File: config.mk
export PLATFORM = asap7
export DESIGN_NAME = l2d_req_arbiter
export DESIGN_NICKNAME = d
export VERILOG_FILES = /design/src/rtl/l2d_req_arbiter.sv
export SDC_FILE = /design/constraint.sdc
export NUM_CORES = 1
export LEC_CHECK = 0
export BUFFER_PORTS_ARGS = -buffer_cell BUFx2_ASAP7_75t_R
export CAP_MARGIN = 20
export CELL_PAD_IN_SITES_DETAIL_PLACEMENT = 1
export CELL_PAD_IN_SITES_GLOBAL_PLACEMENT = 2
export CORE_MARGIN = 1.5
export CORE_UTILIZATION = 39
export CORNER = BC
export CTS_CLUSTER_DIAMETER = 50
export DETAILED_ROUTE_END_ITERATION = 16
export PLACE_DENSITY_LB_ADDON = 0.1
export REMOVE_ABC_BUFFERS = 1
export SLEW_MARGIN = 20
export SYNTH_ARGS = -nofsm -noshare
export SYNTH_HDL_FRONTEND = slang
export SYNTH_SLANG_ARGS = --single-unit
File: constraint.sdc
# times in ps, capacitances in fF
create_clock -name clk -period 230 [get_ports clk]
set_input_delay 46 -clock clk [delete_from_list [all_inputs] [get_ports clk]]
set_output_delay 46 -clock clk [all_outputs]
set_load 10 [all_outputs]
File: src/rtl/l2d_req_arbiter.sv
// l2d_req_arbiter: merges two L2 data-slice request channels into the
// directory request channel. Each slice has a 2-entry skid FIFO, arbitration
// is round-robin, and the output stage is registered and tagged with the
// source slice.
// Ports: clk, reset (sync, active-high);
//   l2d_0todr_req_valid/_retry/payload : slice 0 request channel
//   l2d_1todr_req_valid/_retry/payload : slice 1 request channel
//   l2todr_req_valid/_retry/payload    : merged directory channel
//   l2todr_req_src                     : source slice of l2todr_req
module l2d_req_arbiter #(
   parameter int REQ_W      = 96,
   parameter int FIFO_DEPTH = 2
) (
   input  logic             clk,
   input  logic             reset,
   input  logic             l2d_0todr_req_valid,
   output logic             l2d_0todr_req_retry,
   input  logic [REQ_W-1:0] l2d_0todr_req,
   input  logic             l2d_1todr_req_valid,
   output logic             l2d_1todr_req_retry,
   input  logic [REQ_W-1:0] l2d_1todr_req,
   output logic             l2todr_req_valid,
   input  logic             l2todr_req_retry,
   output logic [REQ_W-1:0] l2todr_req,
   output logic             l2todr_req_src
);

   localparam logic [1:0] FULL = 2'(FIFO_DEPTH);

   logic [1:0]       in_v;
   logic [REQ_W-1:0] in_d [2];

   logic [REQ_W-1:0] mem  [2][2];
   logic [1:0]       cnt  [2];
   logic             wp   [2];
   logic             rp   [2];

   logic [1:0]       full;
   logic [1:0]       ne;
   logic [1:0]       enq;
   logic [1:0]       deq;
   logic [REQ_W-1:0] head [2];

   logic             out_v;
   logic [REQ_W-1:0] out_data;
   logic             out_src;
   logic             last_gnt;

   logic             load;
   logic             grant;
   logic             win;

   assign in_v[0] = l2d_0todr_req_valid;
   assign in_v[1] = l2d_1todr_req_valid;
   assign in_d[0] = l2d_0todr_req;
   assign in_d[1] = l2d_1todr_req;

   always_comb begin
      for (int i = 0; i < 2; i++) begin
         full[i] = (cnt[i] == FULL);
         ne[i]   = (cnt[i] != 2'd0);
         enq[i]  = in_v[i] && !full[i];
         head[i] = mem[i][rp[i]];
      end
   end

   // Retry comes straight from the occupancy flops.
   assign l2d_0todr_req_retry = full[0];
   assign l2d_1todr_req_retry = full[1];

   // Output stage may drain and refill in the same cycle.
   assign load  = !out_v || !l2todr_req_retry;
   assign grant = load && (ne != 2'b00);

   // On a tie, the slice that did not win last time goes next.
   always_comb begin
      win = 1'b0;
      unique case (1'b1)
         ne[0] && ne[1]:  win = ~last_gnt;
         ne[1] && !ne[0]: win = 1'b1;
         default:         win = 1'b0;
      endcase
   end

   assign deq[0] = grant && !win;
   assign deq[1] = grant && win;

   always_ff @(posedge clk) begin
      for (int i = 0; i < 2; i++) begin
         if (reset) begin
            cnt[i] <= 2'd0;
            wp[i]  <= 1'b0;
            rp[i]  <= 1'b0;
         end else begin
            if (enq[i])
               mem[i][wp[i]] <= in_d[i];
            wp[i]  <= wp[i] ^ enq[i];
            rp[i]  <= rp[i] ^ deq[i];
            cnt[i] <= cnt[i] + 2'(enq[i]) - 2'(deq[i]);
         end
      end
   end

   always_ff @(posedge clk) begin
      if (reset) begin
         out_v    <= 1'b0;
         out_data <= '0;
         out_src  <= 1'b0;
         last_gnt <= 1'b1;
      end else if (load) begin
         if (grant) begin
            out_v    <= 1'b1;
            out_data <= head[win];
            out_src  <= win;
            last_gnt <= win;
         end else begin
            out_v    <= 1'b0;
         end
      end
   end

   assign l2todr_req_valid = out_v;
   assign l2todr_req       = out_data;
   assign l2todr_req_src   = out_src;

endmodule

==> Word level (Yosys, flattened, before mapping) <==
Memories as Yosys holds them, arrays and structs flattened.
Index checks and enable logic that the tools add are counted.
{ "classes": {"add_sub_neg": 4, "n_lt_le_gt_ge": 7, "n_eq_ne": 2, "n_mux": 30, "bitwise": 16, "reduce_logical": 20} }
{ "ops": {"columns": ["op", "n"], "rows": [
  ["two-way mux 96 bit", 11],
  ["two-way mux 192 bit", 2],
  ["demux 96 bit (select 1 bit)", 2],
  ["two-way mux 1 bit", 12],
  [">= comparator 2 bit (second input constant)", 5],
  ["NOT 1 -> 2 bit", 5],
  ["logical AND 1 bit", 9],
  ["zero test 1 bit", 6],
  ["OR 1 bit", 6],
  ["nonzero test 2 bit", 3],
  ["adder 2 x 1 -> 2 bit", 2],
  ["equality test 2 bit (second input constant)", 2],
  ["less-than comparator 2 x 1 -> 1 bit (second input constant)", 2],
  ["two-way mux 2 bit", 2],
  ["subtractor 2 x 1 -> 2 bit", 2],
  ["XOR 1 bit", 4],
  ["one-hot mux 1 bit (2 select lines)", 1],
  ["AND reduction 2 bit", 1],
  ["logical OR 1 bit", 1],
  ["NOT 1 bit", 1]
]} }
{ "word_totals": {"ff_bits": 99, "ramBits": 392, "in_bits": 197, "output_inout_bits": 100, "word_cells": 87, "mem_count": 4} }
{ "memory_table": {"columns": ["memory", "words", "word_bits", "rd", "rd_clocked_by_memory_dff", "write_ports", "line", "source"], "rows": [
  ["mem", 2, 192, 2, 0, 2, "33", "logic [REQ_W-1:0] mem [2][2];"],
  ["cnt", 2, 2, 2, 0, 2, "34", "logic [1:0] cnt [2];"],
  ["rp", 2, 1, 2, 0, 2, "36", "logic rp [2];"],
  ["wp", 2, 1, 2, 0, 2, "35", "logic wp [2];"]
]} }

==> Depth between registers and ports, before layout <==
Gate-level depths: netlist of run 1.
{ "logic_depth": {"ltp_word": 8, "ltp_mapped": 8, "ltp_nobuf": 5} }

==> Worst setup path after synthesis of run 1 <==
OpenSTA, ideal clock, no wires.
{ "synth_path": {"kind": "register to register", "from": "reg out_v (netlist: l2todr_req_valid)", "to": "reg out_data[11] (netlist: l2todr_req[11])", "setup_ps": 15.1, "t_arrival_ps": 176.7, "required_ps": 214.9, "setup_slack_ps": 38.2, "path_stages_with_launch": 8, "path_buffers": 3, "period_less_slack_ps": 191.8, "path_cell_list": "DFFHQNx1 -> INVx3 -> AO221x1 -> BUFx3 -> BUFx3 -> BUFx3 -> OAI22x1 -> OA21x2"} }
{ "synth_via": {"elab_chain_cells": 4} }
{ "synth_lines": {"columns": ["element", "line", "source"], "rows": [
  ["from (decl)", "44", "logic out_v;"],
  ["from (signal assigned)", "106", "out_v <= 1'b0;"],
  ["from (signal assigned)", "112", "out_v <= 1'b1;"],
  ["from (signal assigned)", "117", "out_v <= 1'b0;"],
  ["zero test 1 bit *", "72", "assign load = !out_v || !l2todr_req_retry;"],
  ["logical OR 1 bit *", "72", null],
  ["logical AND 1 bit", "73", "assign grant = load && (ne != 2'b00);"],
  ["AND reduction 2 bit (no line) *", null, null],
  ["to (signal assigned)", "113", "out_data <= head[win];"],
  ["to (decl)", "45", "logic [REQ_W-1:0] out_data;"]
]} }
Mark *: on every way between the ends. The rest lies on a longest branch, timed or not.
A chain may end at the register's enable or synchronous reset.

==> flow_summary.ini, run 1 <==
[status]
outcome = finished, final reports clean

[worst_setup_path]
path_delay_family = compound AO/OA/AOI/OAI gates
path_class = reg -> reg
rr_endpoint = l2todr_req[5]$_SDFFE_PP0P_
slowest_delay_ps = 46
critPathArrivalTime_ps = 282
reg2reg_slack_ps = 7
cp-start-kind = flip-flop
critical_path_required_ps = 290
path_max_fanout = 19
crit_buf_inv = 2
timing.rr.start = cnt[0][0]$_SDFF_PP0_
critPathSlowestCell = DFFHQNx2
crit_chain = BUFx3 -> AND2x4 -> AO221x2 -> BUFx4f -> OA222x2 -> NOR2x1
r2r.worst_path.cells = 6
cp-end-kind = flip-flop

[clock_network]
clk_pin_slew_ps = 17
cts_tree = built
clock_latency_ps = 75
cts_buffer_depth = 3
htree_levels = 1
cts_sinks = 491
cts-root-buf = BUFx8
numCtsBuffers = 27

[sta]
setup_violations = 0
relSlewSlack = 0.561
worstMarginPinSlew_ps = 141
fin_crit_sh = 0.969
finalCriticalPeriod_ps = 223
rsz0062_at_grt = false
slew_violations = 0
fin_hold_ws_ps = 6.01
fmax_ghz = 4.49
hold_viol = 0
skew_ps = 7.62

[synthesis]
ys_top_cells_by_count = 558 x AO21x1, 491 x DFFHQNx1, 466 x NOR2x1
synth_seq_cells = 491
yosysSeqAreaShare = 0.479
ys_top_cells_by_area = DFFHQNx1 48%, AO21x1 16%, NOR2x1 14%
synth_top_area_frac = 0.479
async_flop_share = 0
yosysMostFrequentCell = AO21x1
synth_cells = 2178
synthDistinctLibCells = 28
synth_largest_area_cell = DFFHQNx1
ys_warn_count = 1
syn_avg_cell_area_um2 = 0.137
synth_ff_type = DFFHQNx1
synthesis.area_um2 = 299

[run]
cap_violations = 0

[routing]
wl_mm = 7.57
wl_per_cell_um = 2.45
ant_nets = 0
top_layer_used = M5
drt_iter0_drc = 457
drc = 0
dr.pass1.iters = 4
wl_m4_um = 437
wl_m3_mm = 3.59
via_per_inst = 6.89
wl_m2_mm = 3.30
num_vias = 21275

[global_route]
grt_max_degree = 53
overflow = 0
grt_pass1_vias = 20826
grt_pass1_wl_mm = 11.3
track_usage = 0.0936

[power]
p_leak_nw = 218
vdd_drop_max_mv = 12.6
power.density_mw_per_mm2 = 50800
total_power_mw = 18.3

[floorplan]
die_y_um = 30.7
fp-row-count = 102
initial_core_util = 0.393
ios = 297
core_area_um2 = 761
dieArea_um2 = 942
die_w_um = 30.7

[cells_and_area]
antennaDiodeCount = 0
multi_input_area_um2 = 132
syn_to_final_growth_pct = 20.4
nets = 3010
seqCellArea_um2 = 143
layout-drive-gt1-share = 0.409
fillers = 5008

[worst_hold_path]
holdPathStages = 4
min_from = l2d_0todr_req[87]
holdPathEnd = mem[0][183]$_DFFE_PP_
hp-class = in -> reg

[placement]
hpwlAfterDp_mm = 5.21
portBuffers = 296
gp_congestion = 0.545
==> logic make-up after synthesis <==
logic type | synth area share
AO/OA/AOI/OAI | 0.237
XOR/XNOR | 0.00482
buffers and inverters | 0.0805
flip-flops | 0.479
AND/OR/NAND/NOR | 0.199
==> worst min-delay path, cell delays in order <==
cell and delay (ps):
BUFx2 10, BUFx2 12, BUFx2 13, AO21x1 14
==> area by class of cell <==
type | instances | share of cell area
Clock buffer | 42 | 0.0293
Clock inverter | 6 | 0.00138
Inverter | 126 | 0.0156
Multi-Input combinational cell | 1391 | 0.367
Sequential cell | 491 | 0.398
Tap cell | 256 | 0.0207
Timing Repair Buffer | 776 | 0.168
==> registers in the layout, summed over array words and instances, names as in the netlist <==
name and count:
l2todr_req_src 1, l2todr_req_valid 1, cnt 4, mem 384
rp 2, l2todr_req 96, last_gnt 1, wp 2
==> through the flow <==
step	area (um^2)	worst slack, ps	instances	utilization	TNS, ps
CTS	360	0.302	3081	0.472	0
detailed placement	320	10.3	2645	0.420	0
floorplan	281	-394	2008	-	-114606
global placement	320	12.8	2645	0.420	0
finish	360	7.12	3088	0.473	0
global route	360	1.06	3088	0.473	0
==> layout by cell type (no fill, tap or decap) <==
cell type,Yosys,final
AOI221x1,1,1
BUFx24,0,3
BUFx3,30,52
BUFx16f,0,24
AOI21x1,2,2
DFFHQNx1,491,486
AO221x2,0,2
OAI22x1,18,18
BUFx12,0,1
AND3x1,4,2
NOR2x1,466,466
AND2x4,1,1
NAND2x1,19,19
DFFHQNx2,0,5
OA222x2,79,79
BUFx8,0,3
BUFx6f,23,39
OA21x2,25,25
AOI211x1,1,1
XNOR2x2,9,9
BUFx2,93,686
AND3x2,1,1
OA211x2,20,20
INVx1,122,120
AO21x1,558,558
AND3x4,2,4
OR3x1,2,2
BUFx4f,3,10
AND2x2,181,181
INVx3,1,6
INVx5,0,2
INVx2,3,4
==> repair_timing <==
action                                 4_1_cts  5_1_grt
setup buffers                                2        4
pin swaps                                    0        0
gates resized for setup                      6        1
setup endpoints to repair                    2       19
hold buffers                               386        3
endpoints found under the hold margin      391        4
==> how the worst max path moves through the flow <==
stage	end	from	cells past startpoint	slack, ps
global route	l2todr_req[66]$_SDFFE_PP0P_	cnt[0][0]$_SDFF_PP0_	8	1
detailed placement	mem[0][155]$_DFFE_PP_	cnt[0][0]$_SDFF_PP0_	6	10
finish	l2todr_req[5]$_SDFFE_PP0P_	cnt[0][0]$_SDFF_PP0_	6	7
floorplan	mem[0][192]$_DFFE_PP_	cnt[1][0]$_SDFF_PP0_	5	-394
global placement	mem[0][139]$_DFFE_PP_	cnt[0][0]$_SDFF_PP0_	6	13
CTS	l2d_0todr_req_retry	cnt[0][1]$_SDFF_PP0_	3	0.3
==> layer usage <==
layer | track usage | vias up
M1 | - | 8522
M2 | 0.226 | 11717
M3 | 0.193 | 836
M4 | 0.0172 | 200
M5 | 0.0181 | 0
M6 | 0 | 0
M7 | 0 | -
==> power breakdown <==
| part | internal, mW | switching, mW | total (mW) |
|---|---|---|---|
| Clock | 1.28 | 1.16 | 2.44 |
| Combinational | 4.32 | 4.23 | 8.56 |
| Sequential | 6.18 | 1.13 | 7.31 |
No activity file was read; power rests on OpenSTA's default activity.
==> run 2, diff against run 1 <==
--- a/config.mk
+++ b/config.mk
@@ -5,10 +5,11 @@
 export SDC_FILE = /design/constraint.sdc
 export NUM_CORES = 1
 export LEC_CHECK = 0
+export ABC_CLOCK_PERIOD_IN_PS = 230
 export BUFFER_PORTS_ARGS = -buffer_cell BUFx2_ASAP7_75t_R
-export CAP_MARGIN = 20
 export CELL_PAD_IN_SITES_DETAIL_PLACEMENT = 1
 export CELL_PAD_IN_SITES_GLOBAL_PLACEMENT = 2
+export CORE_ASPECT_RATIO = 1.1
 export CORE_MARGIN = 1.5
 export CORE_UTILIZATION = 39
 export CORNER = BC
==> run 2 against run 1 <==
Net effect: design area about the same; global-route usage about the same; fmax down 2.0%; largest power group unchanged; critical path type unchanged.
==> flow_summary.ini, run 2 (synthesis gave the netlist of run 1 again) <==
[status]
outcome = finished, final reports clean

[clock_network]
cts_tree = built
clock_latency_ps = 77
htree_levels = 1
cts_buffer_depth = 3
clk_pin_slew_ps = 18
numCtsBuffers = 27
cts_sinks = 491
cts-root-buf = BUFx8

[cells_and_area]
final_common_cell = BUFx2
layout-drive-gt1-share = 0.406
nets = 2998
syn_to_final_growth_pct = 20.4
largest_reg_flops = 384
final_cell_mix = 693 x BUFx2, 558 x AO21x1, 486 x DFFHQNx1, 466 x NOR2x1, 181 x AND2x2
antennaDiodeCount = 0

[placement]
gp_congestion = 0.548
portBuffers = 296
hpwlAfterDp_mm = 5.00
place_ws_ps = 16.1

[floorplan]
ios = 297
fp-row-count = 107
initial_core_util = 0.393
die_y_um = 32.0
dieArea_um2 = 942
die_w_um = 29.4
core_area_um2 = 761

[worst_setup_path]
slowest_delay_ps = 44
critPathArrivalTime_ps = 283
cp-end-kind = flip-flop
path_max_fanout = 48
timing.rr.start = cnt[0][0]$_SDFF_PP0_
reg2reg_slack_ps = 2
crit_chain = BUFx3 -> AOI21x1 -> AO221x2 -> BUFx6f -> OA222x2 -> NOR2x1
rr_endpoint = l2todr_req[40]$_SDFFE_PP0P_
path_class = reg -> reg
r2r.worst_path.cells = 6
critPathSlowestCell = DFFHQNx2
critical_path_required_ps = 285
cp-start-kind = flip-flop

[sta]
layout_setup_ws_ps = 2.48
hold_viol = 0
fin_crit_sh = 0.989
rsz0062_at_grt = false
worstMarginPinSlew_ps = 168
slew_violations = 0
relSlewSlack = 0.474
skew_ps = 10.5
setup_violations = 0
fin_hold_ws_ps = 4.30
fmax_ghz = 4.40
finalCriticalPeriod_ps = 228

[power]
power.density_mw_per_mm2 = 50900
p_leak_nw = 217
vdd_drop_max_mv = 15.3
total_power_mw = 18.3

[routing]
via_per_inst = 6.85
wl_m4_um = 469
drc = 0
wl_per_cell_um = 2.45
ant_nets = 0
wl_m2_mm = 3.28
wl_m3_mm = 3.57
num_vias = 21152
drt_iter0_drc = 452
dr.pass1.iters = 4
wl_mm = 7.55

[worst_hold_path]
holdPathEnd = mem[0][311]$_DFFE_PP_
hp-class = in -> reg
min_from = l2d_1todr_req[23]
holdPathStages = 4

[global_route]
grt_max_degree = 61
grt_pass1_vias = 21145
overflow = 0
track_usage = 0.0938
grt_pass1_wl_mm = 11.6

[run]
cap_violations = 0
==> run 2: changes by cell type in the layout (fill, tap and decap cells not counted) <==
cell,previous run,this run
BUFx2,686,693
CKINVDCx14,0,1
BUFx6f,39,33
INVx5,2,0
BUFx12,1,5
BUFx24,3,5
BUFx3,52,39
INVx3,6,7
BUFx4f,10,3
==> run 2: cell type report <==
class / instances / area [um^2]
clock buffer: 41 / 10.9
clock inverter: 6 / 0.773
fill: 5019 / 401
inverter: 126 / 5.63
multi-input combinational: 1391 / 132
sequential: 491 / 143
tap: 268 / 7.81
timing repair buffer: 764 / 59.8
==> run 2: layer usage <==
layer	GRT usage	up-vias	part of all wire
M1	-	8497	-
M2	0.228	11625	0.43
M6	0	0	0
M5	0.0181	0	0.030
M3	0.190	830	0.47
M4	0.0188	200	0.062
M7	0	-	0
==> run 2: worst max-delay path by stage <==
stage                                     from                     endpoint  slack [ps]  depth (start not counted)
after floorplan           cnt[1][0]$_SDFF_PP0_        mem[0][192]$_DFFE_PP_        -394                          5
after global placement    cnt[0][0]$_SDFF_PP0_         mem[0][39]$_DFFE_PP_          20                          6
after detailed placement  cnt[0][0]$_SDFF_PP0_         mem[0][39]$_DFFE_PP_          16                          6
after CTS                 cnt[1][0]$_SDFF_PP0_          l2d_1todr_req_retry         0.4                          3
after global routing      cnt[0][0]$_SDFF_PP0_  l2todr_req[52]$_SDFFE_PP0P_         0.2                          6
final                     cnt[0][0]$_SDFF_PP0_  l2todr_req[40]$_SDFFE_PP0P_           2                          6
==> run 2: where the power goes <==
group	internal [mW]	switching, mW	total [mW]
registers	6.17	1.13	7.31
logic	4.30	4.21	8.51
clock network	1.35	1.17	2.53
total	11.8	6.52	18.3
==> run 2: critical path: cells and delay by family (launching register included) <==
family	cells	cell delay, ps
compound gates	3	85
flops	1	44
buf+inv	2	44
simple gates	1	8
==> run 2: timing repair <==
item | in CTS | in global routing
pin swaps | 0 | 5
resized for setup | 4 | 3
setup endpoints to repair | 2 | 8
hold endpoints to repair | 395 | 0
hold buffers | 396 | 0
setup buffers | 2 | 0
==> run 2: metrics by stage <==
step / TNS [ps] / area (um^2) / util / cells
detailed placement: 0 / 319 / 0.420 / 2642
global route: 0 / 360 / 0.473 / 3087
global placement: 0 / 319 / 0.420 / 2642
CTS: 0 / 360 / 0.473 / 3087
finish: 0 / 360 / 0.473 / 3087
floorplan: -114606 / 281 / - / 2008
